===== src/rtl/wisc_pkg.sv =====
// Shared WISC definitions: opcodes, ALU commands, halt-FSM states and the
// ID/EX control bundle layout.
package wisc_pkg;

   localparam logic [3:0] OP_ADD    = 4'd0;
   localparam logic [3:0] OP_PADDSB = 4'd1;
   localparam logic [3:0] OP_SUB    = 4'd2;
   localparam logic [3:0] OP_NAND   = 4'd3;
   localparam logic [3:0] OP_XOR    = 4'd4;
   localparam logic [3:0] OP_SLL    = 4'd5;
   localparam logic [3:0] OP_SRL    = 4'd6;
   localparam logic [3:0] OP_SRA    = 4'd7;
   localparam logic [3:0] OP_LW     = 4'd8;
   localparam logic [3:0] OP_SW     = 4'd9;
   localparam logic [3:0] OP_LHB    = 4'd10;
   localparam logic [3:0] OP_LLB    = 4'd11;
   localparam logic [3:0] OP_B      = 4'd12;
   localparam logic [3:0] OP_CALL   = 4'd13;
   localparam logic [3:0] OP_RET    = 4'd14;
   localparam logic [3:0] OP_HLT    = 4'd15;

   localparam logic [3:0] ALU_ADD    = 4'b0000;
   localparam logic [3:0] ALU_SUB    = 4'b0001;
   localparam logic [3:0] ALU_PADDSB = 4'b0010;
   localparam logic [3:0] ALU_XOR    = 4'b0100;
   localparam logic [3:0] ALU_NAND   = 4'b1000;
   localparam logic [3:0] ALU_SLL    = 4'b1100;
   localparam logic [3:0] ALU_SRL    = 4'b1110;
   localparam logic [3:0] ALU_SRA    = 4'b1111;

   typedef enum logic [1:0] {
      ST_RUN    = 2'd0,
      ST_DRAIN  = 2'd1,
      ST_HALTED = 2'd2
   } halt_state_e;

   typedef struct packed {
      logic [3:0] alu_cmd;
      logic       alu_src;
      logic       reg_wrt;
      logic       mem_to_reg;
      logic       mem_wrt;
      logic       branch;
      logic       call;
      logic       ret;
      logic       llb;
      logic       lhb;
      logic       set_over;
      logic       set_zero;
   } ctrl_bundle_t;

endpackage


===== src/rtl/ctrl_decode_pipe_if.sv =====
// IF/ID -> ID/EX control-stage bus: instruction/hazard inputs and the
// registered control bundle plus halt status.
interface ctrl_decode_pipe_if #(
   parameter int OPC_W     = 4,
   parameter int ALU_CMD_W = 4
);
   logic                 in_valid;
   logic [OPC_W-1:0]     opcode;
   logic                 stall;
   logic                 flush;
   logic                 out_valid;
   logic [ALU_CMD_W-1:0] alu_cmd;
   logic                 alu_src;
   logic                 reg_wrt;
   logic                 mem_to_reg;
   logic                 mem_wrt;
   logic                 branch;
   logic                 call;
   logic                 ret;
   logic                 llb;
   logic                 lhb;
   logic                 set_over;
   logic                 set_zero;
   logic                 fetch_stop;
   logic                 halted;
   logic                 illegal;

   modport master (
      output in_valid, opcode, stall, flush,
      input  out_valid, alu_cmd, alu_src, reg_wrt, mem_to_reg, mem_wrt,
             branch, call, ret, llb, lhb, set_over, set_zero,
             fetch_stop, halted, illegal
   );

   modport slave (
      input  in_valid, opcode, stall, flush,
      output out_valid, alu_cmd, alu_src, reg_wrt, mem_to_reg, mem_wrt,
             branch, call, ret, llb, lhb, set_over, set_zero,
             fetch_stop, halted, illegal
   );
endinterface


===== src/rtl/ctrl_decode_comb.sv =====
// Pure combinational opcode decoder: control bundle, illegal flag and HLT
// detect. Illegal opcodes decode to an all-zero bundle.
module ctrl_decode_comb
   import wisc_pkg::*;
#(
   parameter int OPC_W = 4
) (
   input  logic [OPC_W-1:0] opcode_i,
   output ctrl_bundle_t     bundle_o,
   output logic             illegal_o,
   output logic             is_hlt_o
);

   logic       hi_bad;
   logic [3:0] opc_lo;

   assign opc_lo = opcode_i[3:0];

   if (OPC_W > 4) begin : g_wide
      assign hi_bad = |opcode_i[OPC_W-1:4];
   end else begin : g_narrow
      assign hi_bad = 1'b0;
   end

   assign illegal_o = hi_bad;
   assign is_hlt_o  = !hi_bad && (opc_lo == OP_HLT);

   always_comb begin
      bundle_o = '0;
      if (!hi_bad) begin
         case (opc_lo)
            OP_ADD:    begin bundle_o.alu_cmd = ALU_ADD;    bundle_o.reg_wrt = 1'b1;
                             bundle_o.set_over = 1'b1;      bundle_o.set_zero = 1'b1; end
            OP_PADDSB: begin bundle_o.alu_cmd = ALU_PADDSB; bundle_o.reg_wrt = 1'b1; end
            OP_SUB:    begin bundle_o.alu_cmd = ALU_SUB;    bundle_o.reg_wrt = 1'b1;
                             bundle_o.set_over = 1'b1;      bundle_o.set_zero = 1'b1; end
            OP_NAND:   begin bundle_o.alu_cmd = ALU_NAND;   bundle_o.reg_wrt = 1'b1;
                             bundle_o.set_zero = 1'b1; end
            OP_XOR:    begin bundle_o.alu_cmd = ALU_XOR;    bundle_o.reg_wrt = 1'b1;
                             bundle_o.set_zero = 1'b1; end
            OP_SLL:    begin bundle_o.alu_cmd = ALU_SLL;    bundle_o.reg_wrt = 1'b1;
                             bundle_o.set_zero = 1'b1;      bundle_o.alu_src = 1'b1; end
            OP_SRL:    begin bundle_o.alu_cmd = ALU_SRL;    bundle_o.reg_wrt = 1'b1;
                             bundle_o.set_zero = 1'b1;      bundle_o.alu_src = 1'b1; end
            OP_SRA:    begin bundle_o.alu_cmd = ALU_SRA;    bundle_o.reg_wrt = 1'b1;
                             bundle_o.set_zero = 1'b1;      bundle_o.alu_src = 1'b1; end
            OP_LW:     begin bundle_o.reg_wrt = 1'b1; bundle_o.mem_to_reg = 1'b1;
                             bundle_o.alu_src = 1'b1; end
            OP_SW:     begin bundle_o.mem_wrt = 1'b1; bundle_o.mem_to_reg = 1'b1;
                             bundle_o.alu_src = 1'b1; end
            OP_LHB:    begin bundle_o.reg_wrt = 1'b1; bundle_o.alu_src = 1'b1;
                             bundle_o.lhb = 1'b1; end
            OP_LLB:    begin bundle_o.reg_wrt = 1'b1; bundle_o.alu_src = 1'b1;
                             bundle_o.llb = 1'b1; end
            OP_B:      begin bundle_o.branch = 1'b1;  bundle_o.mem_to_reg = 1'b1; end
            OP_CALL:   begin bundle_o.reg_wrt = 1'b1; bundle_o.call = 1'b1; end
            OP_RET:    begin bundle_o.ret = 1'b1;     bundle_o.mem_to_reg = 1'b1; end
            OP_HLT:    begin bundle_o.mem_to_reg = 1'b1; end
         endcase
      end
   end

endmodule


===== src/rtl/ctrl_decode_pipe.sv =====
// Registered ID-stage control: decode -> ID/EX bundle with flush/stall/accept
// priority, sticky illegal flag and the RUN/DRAIN/HALTED halt-drain FSM.
module ctrl_decode_pipe
   import wisc_pkg::*;
#(
   parameter int OPC_W     = 4,
   parameter int ALU_CMD_W = 4,
   parameter int DRAIN_CYC = 4
) (
   input  logic         clk,
   input  logic         rst_n,
   ctrl_decode_pipe_if.slave bus
);

   localparam int CNT_W = (DRAIN_CYC > 1) ? $clog2(DRAIN_CYC) : 1;

   ctrl_bundle_t dec_bundle;
   logic         dec_illegal;
   logic         dec_hlt;
   logic         accept;

   halt_state_e  state_q, state_d;
   logic [CNT_W-1:0] cnt_q, cnt_d;
   ctrl_bundle_t bundle_q, bundle_d;
   logic         valid_q, valid_d;
   logic         illegal_q, illegal_d;
   logic         fetch_stop_q, fetch_stop_d;
   logic         halted_q, halted_d;

   ctrl_decode_comb #(
      .OPC_W (OPC_W)
   ) u_dec (
      .opcode_i  (bus.opcode),
      .bundle_o  (dec_bundle),
      .illegal_o (dec_illegal),
      .is_hlt_o  (dec_hlt)
   );

   assign accept = bus.in_valid && !bus.stall && !bus.flush && (state_q == ST_RUN);

   always_comb begin
      bundle_d  = bundle_q;
      valid_d   = valid_q;
      state_d   = state_q;
      cnt_d     = cnt_q;
      illegal_d = illegal_q | (accept & dec_illegal);

      if (bus.flush) begin
         bundle_d = '0;
         valid_d  = 1'b0;
      end else if (!bus.stall) begin
         if (accept && !dec_illegal) begin
            bundle_d = dec_bundle;
            valid_d  = 1'b1;
         end else begin
            bundle_d = '0;
            valid_d  = 1'b0;
         end
      end

      // A flush in DRAIN means an older branch cancelled the halt.
      case (state_q)
         ST_RUN: begin
            if (accept && dec_hlt) begin
               state_d = ST_DRAIN;
               cnt_d   = CNT_W'(DRAIN_CYC - 1);
            end
         end
         ST_DRAIN: begin
            if (bus.flush) begin
               state_d = ST_RUN;
               cnt_d   = '0;
            end else if (!bus.stall) begin
               if (cnt_q == '0) state_d = ST_HALTED;
               else             cnt_d   = cnt_q - 1'b1;
            end
         end
         ST_HALTED: state_d = ST_HALTED;
         default:   state_d = ST_RUN;
      endcase

      fetch_stop_d = (state_d != ST_RUN);
      halted_d     = (state_d == ST_HALTED);
   end

   always_ff @(posedge clk or negedge rst_n) begin
      if (!rst_n) begin
         state_q      <= ST_RUN;
         cnt_q        <= '0;
         bundle_q     <= '0;
         valid_q      <= 1'b0;
         illegal_q    <= 1'b0;
         fetch_stop_q <= 1'b0;
         halted_q     <= 1'b0;
      end else begin
         state_q      <= state_d;
         cnt_q        <= cnt_d;
         bundle_q     <= bundle_d;
         valid_q      <= valid_d;
         illegal_q    <= illegal_d;
         fetch_stop_q <= fetch_stop_d;
         halted_q     <= halted_d;
      end
   end

   assign bus.out_valid  = valid_q;
   assign bus.alu_cmd    = ALU_CMD_W'(bundle_q.alu_cmd);
   assign bus.alu_src    = bundle_q.alu_src;
   assign bus.reg_wrt    = bundle_q.reg_wrt;
   assign bus.mem_to_reg = bundle_q.mem_to_reg;
   assign bus.mem_wrt    = bundle_q.mem_wrt;
   assign bus.branch     = bundle_q.branch;
   assign bus.call       = bundle_q.call;
   assign bus.ret        = bundle_q.ret;
   assign bus.llb        = bundle_q.llb;
   assign bus.lhb        = bundle_q.lhb;
   assign bus.set_over   = bundle_q.set_over;
   assign bus.set_zero   = bundle_q.set_zero;
   assign bus.fetch_stop = fetch_stop_q;
   assign bus.halted     = halted_q;
   assign bus.illegal    = illegal_q;

endmodule

===== src/flat_wrapper.sv =====
// flat-port wrapper written by rule: the top's interface ports become plain ports
module ctrl_decode_pipe_flat import wisc_pkg::*;
#(
   parameter int OPC_W     = 4,
   parameter int ALU_CMD_W = 4,
   parameter int DRAIN_CYC = 4
)
  (clk, rst_n, bus_in_valid, bus_opcode, bus_stall, bus_flush, bus_out_valid, bus_alu_cmd, bus_alu_src, bus_reg_wrt, bus_mem_to_reg, bus_mem_wrt, bus_branch, bus_call, bus_ret, bus_llb, bus_lhb, bus_set_over, bus_set_zero, bus_fetch_stop, bus_halted, bus_illegal);
  ctrl_decode_pipe_if #(.OPC_W(OPC_W), .ALU_CMD_W(ALU_CMD_W)) bus_i ();
  input  logic clk;
  input  logic rst_n;
  input wire logic [$bits(bus_i.in_valid)-1:0] bus_in_valid;
  input wire logic [$bits(bus_i.opcode)-1:0] bus_opcode;
  input wire logic [$bits(bus_i.stall)-1:0] bus_stall;
  input wire logic [$bits(bus_i.flush)-1:0] bus_flush;
  output wire logic [$bits(bus_i.out_valid)-1:0] bus_out_valid;
  output wire logic [$bits(bus_i.alu_cmd)-1:0] bus_alu_cmd;
  output wire logic [$bits(bus_i.alu_src)-1:0] bus_alu_src;
  output wire logic [$bits(bus_i.reg_wrt)-1:0] bus_reg_wrt;
  output wire logic [$bits(bus_i.mem_to_reg)-1:0] bus_mem_to_reg;
  output wire logic [$bits(bus_i.mem_wrt)-1:0] bus_mem_wrt;
  output wire logic [$bits(bus_i.branch)-1:0] bus_branch;
  output wire logic [$bits(bus_i.call)-1:0] bus_call;
  output wire logic [$bits(bus_i.ret)-1:0] bus_ret;
  output wire logic [$bits(bus_i.llb)-1:0] bus_llb;
  output wire logic [$bits(bus_i.lhb)-1:0] bus_lhb;
  output wire logic [$bits(bus_i.set_over)-1:0] bus_set_over;
  output wire logic [$bits(bus_i.set_zero)-1:0] bus_set_zero;
  output wire logic [$bits(bus_i.fetch_stop)-1:0] bus_fetch_stop;
  output wire logic [$bits(bus_i.halted)-1:0] bus_halted;
  output wire logic [$bits(bus_i.illegal)-1:0] bus_illegal;
  assign bus_i.in_valid = bus_in_valid;
  assign bus_i.opcode = bus_opcode;
  assign bus_i.stall = bus_stall;
  assign bus_i.flush = bus_flush;
  assign bus_out_valid = bus_i.out_valid;
  assign bus_alu_cmd = bus_i.alu_cmd;
  assign bus_alu_src = bus_i.alu_src;
  assign bus_reg_wrt = bus_i.reg_wrt;
  assign bus_mem_to_reg = bus_i.mem_to_reg;
  assign bus_mem_wrt = bus_i.mem_wrt;
  assign bus_branch = bus_i.branch;
  assign bus_call = bus_i.call;
  assign bus_ret = bus_i.ret;
  assign bus_llb = bus_i.llb;
  assign bus_lhb = bus_i.lhb;
  assign bus_set_over = bus_i.set_over;
  assign bus_set_zero = bus_i.set_zero;
  assign bus_fetch_stop = bus_i.fetch_stop;
  assign bus_halted = bus_i.halted;
  assign bus_illegal = bus_i.illegal;
  ctrl_decode_pipe #(.OPC_W(OPC_W), .ALU_CMD_W(ALU_CMD_W), .DRAIN_CYC(DRAIN_CYC)) u_core (.clk(clk), .rst_n(rst_n), .bus(bus_i));
endmodule

===== config.mk =====
export PLATFORM = asap7
export DESIGN_NAME = ctrl_decode_pipe_flat
export DESIGN_NICKNAME = d
export VERILOG_FILES = /design/src/rtl/wisc_pkg.sv /design/src/rtl/ctrl_decode_pipe_if.sv /design/src/rtl/ctrl_decode_comb.sv /design/src/rtl/ctrl_decode_pipe.sv /design/src/flat_wrapper.sv
export SDC_FILE = /design/constraint.sdc
export NUM_CORES = 1
export LEC_CHECK = 0
export BUFFER_PORTS_ARGS = -buffer_cell BUFx4_ASAP7_75t_R
export CORE_AREA = 1 1 6.8 7
export CORNER = WC
export CTS_CLUSTER_SIZE = 16
export DETAILED_ROUTE_END_ITERATION = 7
export DIE_AREA = 0 0 7.8 8
export GPL_TIMING_DRIVEN = 0
export MAX_ROUTING_LAYER = M5
export PLACE_DENSITY = 0.78
export SYNTH_ARGS = -nofsm -noshare
export SYNTH_HDL_FRONTEND = slang
export SYNTH_SLANG_ARGS = --single-unit

===== constraint.sdc =====
# times in ps, capacitances in fF
create_clock -name clk -period 836 [get_ports clk]
set_clock_uncertainty 5 [all_clocks]
set_input_delay 167.2 -clock clk [delete_from_list [all_inputs] [get_ports clk]]
set_output_delay 167.2 -clock clk [all_outputs]
set_load 5 [all_outputs]

==> results of run 1 <==
-- cell usage after synthesis, drive strengths merged (4+ instances only) --
cell type   n  area, sq um
NOR2        4        0.350
OR3         5        0.467
AND3        5        0.437
DFFASRHQN  21         7.96
BUF        18         1.68
INV        27         1.30
OA211       4        0.467
AO21        4        0.350
AND5        4        0.642
AO32       11         1.28
AND2        6        0.583
-- where the power goes --
group / switching (mW) / total [mW] / leakage (nW) / internal (mW)
Sequential: 0.00129 / 0.0172 / 39.9 / 0.0159
Combinational: 0.00696 / 0.0135 / 226 / 0.00633
Clock: 0.00667 / 0.0105 / 3.77 / 0.00380
-- worst max-delay path, stage by stage, from the launching register on --
cell,delay (ps)
DFFASRHQNx1,139
INVx2,33
BUFx4,51
-- path summary, 6_finish.rpt --
kind,slack (ps),start,depth (start not counted),endpoint
setup / recovery,373,u_core.bus.halted,2,bus_halted
hold / removal,93,rst_n,1,u_core.bus.lhb
setup reg to reg,452,u_core.state_q[0],5,u_core.bus.lhb
hold reg to reg,96,u_core.bus.out_valid,2,u_core.bus.out_valid
max in group asynchronous,703,rst_n,1,u_core.bus.fetch_stop
min in group clk,96,u_core.bus.out_valid,2,u_core.bus.out_valid
-- cells by family (layout without fill, tap and decap cells) --
| family | Yosys count | after routing | synth area share (%) |
|---|---|---|---|
| AOI/OAI and AO/OA | 27 | 27 | 17.4 |
| xor gates and xnor gates | 1 | 1 | 0.922 |
| buffers and inverters | 45 | 73 | 17.1 |
| DFF | 21 | 21 | 45.8 |
| other | 2 | 22 | 0.503 |
| and+or+nand+nor | 31 | 31 | 18.3 |
-- through the flow --
stage | utilization (%) | hold WS [ps] | total power [mW] | instances
6_report | 68.5 | 93.5 | 0.0412 | 217
5_1_grt | 68.5 | 91.1 | 0.0424 | 217
4_1_cts | 68.5 | 93.3 | 0.0413 | 217
3_5_place_dp | 67.6 | 97.8 | 0.0312 | 213
3_3_place_gp | 67.6 | 97.1 | 0.0309 | 213
2_1_floorplan | - | 124 | 0.0277 | 147
-- routing by layer --
layer | vias up | track usage (%) | part of all wire (%)
M7 | - | - | 0
M6 | 0 | - | 0
M5 | 0 | 1.85 | 3.5
M4 | 15 | 2.51 | 10
M3 | 81 | 12.5 | 50
M2 | 672 | 14.2 | 36
M1 | 495 | - | -
-- layout make-up --
cell class              count  area, sq um
repair buffers             24         2.45
fillers                   171         10.2
tie cells                  22        0.962
plain buffers              18         1.68
well taps                  42         1.22
clock buffers               4        0.292
flip-flops and latches     21         7.96
multi-input cells          59         6.37
inverters                  27         1.30
==> flow_results.org, run 1 <==
** STA
- Final hold violation count :: 0
- Final Setup Violations :: 0
- For this run, the top clock speed supported by timing is 2160 MHz.
- Of the available clock period, the critical path in the final layout requires 55.4%.
- Relative max-transition margin :: 67.8%
- For the pin with the worst max-slew slack, the measured transition is 103 ps.
- After layout, the minimum clock period comes to 463 ps.
- The final max-slew violation count came to 0.
- Setup repair after global routing left no endpoint under its margin.
- Setup TNS :: 0 ps
- Setup slack closes at 373 ps.

** Place
- Routability-driven placement finished with a final weighted congestion of 0.521.
- Post-place setup slack :: 371 ps
- Count of buffers inserted at the top-level ports :: 24
- Summing all placed instances gives a cell area of 21.9 sq um.
- Post-DP HPWL :: 243 um

** Setup path
- At the worst endpoint, the arrival time is 291 ps.
- STA classifies the critical path endpoint as an output port.
- The setup path with the least slack is of type reg -> out.
- Critical Path Start Type :: flip-flop
- Along the worst path, the maximum fanout reaches 8.
- Data on the critical path is required at its endpoint by 664 ps.

** Worst hold path
- The min-delay analysis places its worst path in the category in -> async.

** Route
- Summed over all layers, the routed wires come to 311 um.
- Routed WL per cell :: 1.43 um
- Before antenna repair, the detailed router went through 3 iterations.
- DRT M2 WL :: 111 um
- In this run, the number of DRC markers left after iteration 0 of detailed routing was 52.
- Vias per std cell :: 5.82
- Number of vias in the routed layout :: 1263
- In the routed design, unresolved DRC markers number 0.
- Post-route ant nets :: 0
- Wire segments on M3 add up to 156 um in the final route.
- DR WL M4 :: 31 um

** Clock tree
- No sink is reached through more buffers than the 2 on the longest clock path.
- TritonCTS created 3 clock buffers.
- Sink Count :: 21
- Clock-pin slew on the worst setup and hold paths :: 54 ps
- Buffers added to address setup during post-CTS repair amount to 0.
- TritonCTS built the clock tree.
- Htree depth :: 1
- Number of buffers added to fix hold violations after cts :: 0
- Clock tree synthesis selected as its root buffer the cell BUFx2.
- Worst skew pair latency :: 67 ps
- Number of resized instances in the post-cts repair step :: 0

** Global route
- Vias in the first global route :: 1207
- The first global-routing pass estimated 520 um of wire.
- Overall routing resource usage :: 8.24%
- Maximum number of pins on one net before global-route repair :: 22
- The total overflow left after global routing is 0.

** Floorplan
- Row cnt :: 21
- 28 I/O pins were placed.
- The floorplan step defined a core boundary enclosing 32.5 sq um.
- Die footprint :: 62.4 sq um
- The initial utilization of the core area, before any placement, comes to 53.6%.
- Die Height :: 8 um
- Die width :: 7.80 um

** Final layout
- The register with the most flip-flops in the layout has 4 of them.
- At the end of the flow, the number of nets in the layout was 185.
- The repair_antennas step left the layout with diodes totalling 0.
- Commonest cells after routing, fill and taps aside :: INVx1, BUFx4, DFFASRHQNx1, TIEHIx1, BUFx2
- Share of layout cells above drive strength 1 :: 38.3%
- Layout Cell Area excl Fill :: 22.2 sq um
- Leading cell type in the layout, fill and taps excluded :: INVx1
- Layout-stage area growth over the synthesis result :: 27.8%

** Synth
- In this run the mean area of a mapped cell was 0.137 sq um.
- Flip-flop and latch count after synthesis :: 21
- Number of distinct standard cells referenced by the synthesized netlist :: 31
- For this run, the leading register cell type out of synthesis is DFFASRHQNx1.
- Sequential cells were found to cover 45.8% of the synthesized design area.
- The cell area that synthesis handed to floorplanning was 17.4 sq um.
- Post-Synthesis Cells :: 127
- Post-synth ARST share :: 100%
- Synth warn :: 1

** Pwr
- Maximum vdd drop :: 1.36 mV
- Power spread over the standard cell area amounts to 1850 nW/um^2.
- Leak Pwr :: 270 nW

** Job
- Across the run, the number of max-cap violations was 0.

** Outcome
- Status :: finished, final reports clean
Power figures use the tool's default switching activity.
==> run 2, diff against run 1 <==
- ABC_AREA: default -> 1
- CORE_AREA: 1 1 6.8 7 -> 1 1 7 7.2
- DIE_AREA: 0 0 7.8 8 -> 0 0 8 8.2
- clock period: 836 -> 475 ps (I/O delays scaled with it)
==> flow_results.org, run 2 <==
** STA
- The final critical path takes up 82.8% of the cycle.
- Based on the critical path, the design can be clocked at up to 2540 MHz.
- Setup total negative slack on the finished layout was measured at 0 ps.
- Setup violations remaining at the end of the flow were counted as 0.
- Worst hold slack across all endpoints :: 19.3 ps
- The number of hold-slack violations in the final timing report was 0.
- Post-layout min period :: 393 ps
- Measured against its own limit, the worst slew margin works out to 61.1%.
- Unrepaired setup endpoints after global routing :: no
- For the pin with the worst max-slew slack, the measured transition is 124 ps.
- The final max-slew violation count is 0.

** Setup path
- The startpoint identified for the worst register-to-register timing path is u_core.state_q[0].
- Top fanout value on the critical path :: 4
- At the worst endpoint, the arrival time is 293 ps.
- The worst setup path is captured at an output port.
- The critical path is of the reg -> out type.
- The critical path starts at u_core.bus.halted.
- STA puts the critical path data required time at 375 ps.
- Critical Path Start Type :: flip-flop

** Final layout
- For this run, the share of the core covered by cells in the final layout is 67.3%.
- The repair_antennas step left the layout with diodes totalling 0.
- The register with the most flip-flops in the layout has 4 of them.
- Seq. cell area :: 7.96 sq um
- Layout net count :: 200
- Commonest cells after routing, fill and taps aside :: INVx1, BUFx4, DFFASRHQNx1, TIEHIx1, BUFx2
- Cells with a size suffix above 1 make up 32.1% of the layout.
- Final Non-Filler Cells :: 234
- Fill cell instance count of the final layout :: 196
- In the final layout, the multi-input gates occupy 7.99 sq um.
- Layout-stage area growth over the synthesis result :: 26.7%
- Leading cell type in the layout, fill and taps excluded :: INVx1

** Global route
- Overall routing resource usage :: 8.72%
- The first global-routing pass estimated 562 um of wire.
- Entering global routing, the biggest net connects 22 pins.
- Remaining Overflow, GRT :: 0
- Vias in the first global route :: 1286

** Pwr
- In this run the static leakage power is 279 nW.
- VDD sags by at most 1.19 mV.
- Post-layout total power :: 0.0791 mW
- Cell area power density :: 3330 nW/um^2

** Synth
- For this run, asynchronously set or reset flops after synthesis account for 100%.
- Counting flops and latches in the post-synthesis netlist gives 21.
- Leading cell type by number of instances after synthesis :: INVx1
- Post-Synthesis Mean Instance Area :: 0.133 sq um
- For this run, the register share of the synthesized area comes to 42.5%.
- Summed over its instances, the top area cell type makes up 42.5% of the synthesized netlist area.
- List of most frequent post-synthesis cells :: INVx1, DFFASRHQNx1, AO21x1, NAND2x1, AO32x1
- For this run, the leading register cell type out of synthesis is DFFASRHQNx1.
- Cell area after synthesis :: 18.8 sq um
- For this run, the number of Yosys warnings is 1.
- The synthesized design spends more area on one cell type than any other, namely DFFASRHQNx1.
- After technology mapping, the gate count stands at 141.
- Number of distinct standard cells referenced by the synthesized netlist :: 30
- Leading post-synthesis cells by cell area :: DFFASRHQNx1, INVx1, NAND3x1

** Clock tree
- In this run the deepest clock path goes through 2 buffers.
- Worst skew pair latency :: 71 ps
- After clock tree synthesis, the clock-pin slew on the worst setup and hold paths is 56 ps.
- After clock tree synthesis, the setup repair step added 0 buffers.
- CTS built an H-tree with a depth of 1.
- TritonCTS built the clock tree.
- CTS placed an instance of BUFx2 at the clock tree root.
- CTS Buf Count :: 3
- Sink Count :: 21
- Number of resized instances in the post-cts repair step :: 0
- Number of buffers added to fix hold violations after cts :: 0

** Floorplan
- In this run the standard cell core region covers 35.3 sq um.
- For this configuration, the core starts out at a cell density of 53.1%.
- Row cnt :: 22
- 28 I/O pins were placed.
- The floorplan step set the die height to 8.20 um.
- Die footprint :: 65.6 sq um
- In this run the horizontal extent of the chip is 8 um.

** Worst hold path
- The tightest min-delay check is of the in -> async type.

** Place
- After detailed placement, the design holds a cell count of 230.
- Gp weighted congestion :: 0.595
- Detailed placement finished with a half-perimeter wire length of 270 um.
- Input and output buffers added on the ports amount to 25.

** Route
- After detailed routing, the number of vias per cell comes to 5.38.
- Routed WL per cell :: 1.41 um
- The count of nets left with antenna violations once routing finished came out at 0.
- For this run, design rule violations remaining after detail routing come to 0.
- Across all layers, the routed design uses 1260 vias.
- For this block, the initial DRC count from the detailed router was 8.
- Final Routed Wirelength :: 330 um
- Before antenna repair, the detailed router went through 4 iterations.

** Outcome
- The flow ran to the end, and the final reports show no timing, DRC or antenna violations.

** Job
- Across the run, the number of max-cap violations was 0.
-- run 2: cell count changes after synthesis, sizes merged, moves of 3 or more --
cell / change
BUF: -6
NAND2: +12
AND4: -3
OR3: -4
AND5: -4
AO32: -3
NAND3: +7
AO21: +5
INV: +8
OAI21: +5
OA211: -4
-- run 2: logic make-up after synthesis --
| family | Yosys count | synth area share [%] |
|---|---|---|
| buf+inv | 47 | 14.5 |
| other cells | 2 | 0.467 |
| compound gates | 30 | 17.6 |
| simple gates | 40 | 24.2 |
| flops | 21 | 42.5 |
| xor+xnor | 1 | 0.855 |
-- run 2: power breakdown --
group          switching [mW]  internal [mW]  total, mW  leakage, nW
Sequential            0.00291         0.0289     0.0319         40.1
Clock                  0.0122        0.00669     0.0188         3.77
Combinational          0.0157         0.0125     0.0284          235
Total                  0.0308         0.0481     0.0791          279
-- run 2: final timing paths --
check | end | slack, ps | cells after the start
setup / recovery | bus_halted | 82 | 2
hold / removal | u_core.bus.lhb | 19 | 1
setup reg to reg | u_core.cnt_q[0] | 90 | 6
hold reg to reg | u_core.bus.out_valid | 96 | 2
max in group asynchronous | u_core.bus.call | 412 | 1
min in group clk | u_core.bus.reg_wrt | 55 | 3
-- run 2: layer usage --
| metal | track usage [%] | wire, um |
|---|---|---|
| M4 | 1.97 | 18 |
| M5 | 2.78 | 15 |
| M2 | 13.1 | 123 |
| M6 | - | 0 |
| M3 | 14.7 | 172 |
| M7 | - | 0 |
-- run 2: area by class of cell --
cell class	count	share of cell area, %
plain buffers	12	4.48
multi-input cells	71	33.6
well taps	44	5.40
tie cells	22	4.05
repair buffers	25	10.7
flip-flops and latches	21	33.5
inverters	35	6.94
clock buffers	4	1.23
-- run 2: per-stage QoR --
step | cell area [sq um] | setup WS [ps]
2_1_floorplan | 19.6 | 119
3_5_place_dp | 23.5 | 97.3
4_1_cts | 23.8 | 82.2
6_report | 23.8 | 81.5
3_3_place_gp | 23.5 | 104
5_1_grt | 23.8 | 70.9
-- run 2: worst max-delay path: stages (launching register included) --
cell	delay, ps
DFFASRHQNx1	140
INVx2	32
BUFx4	51
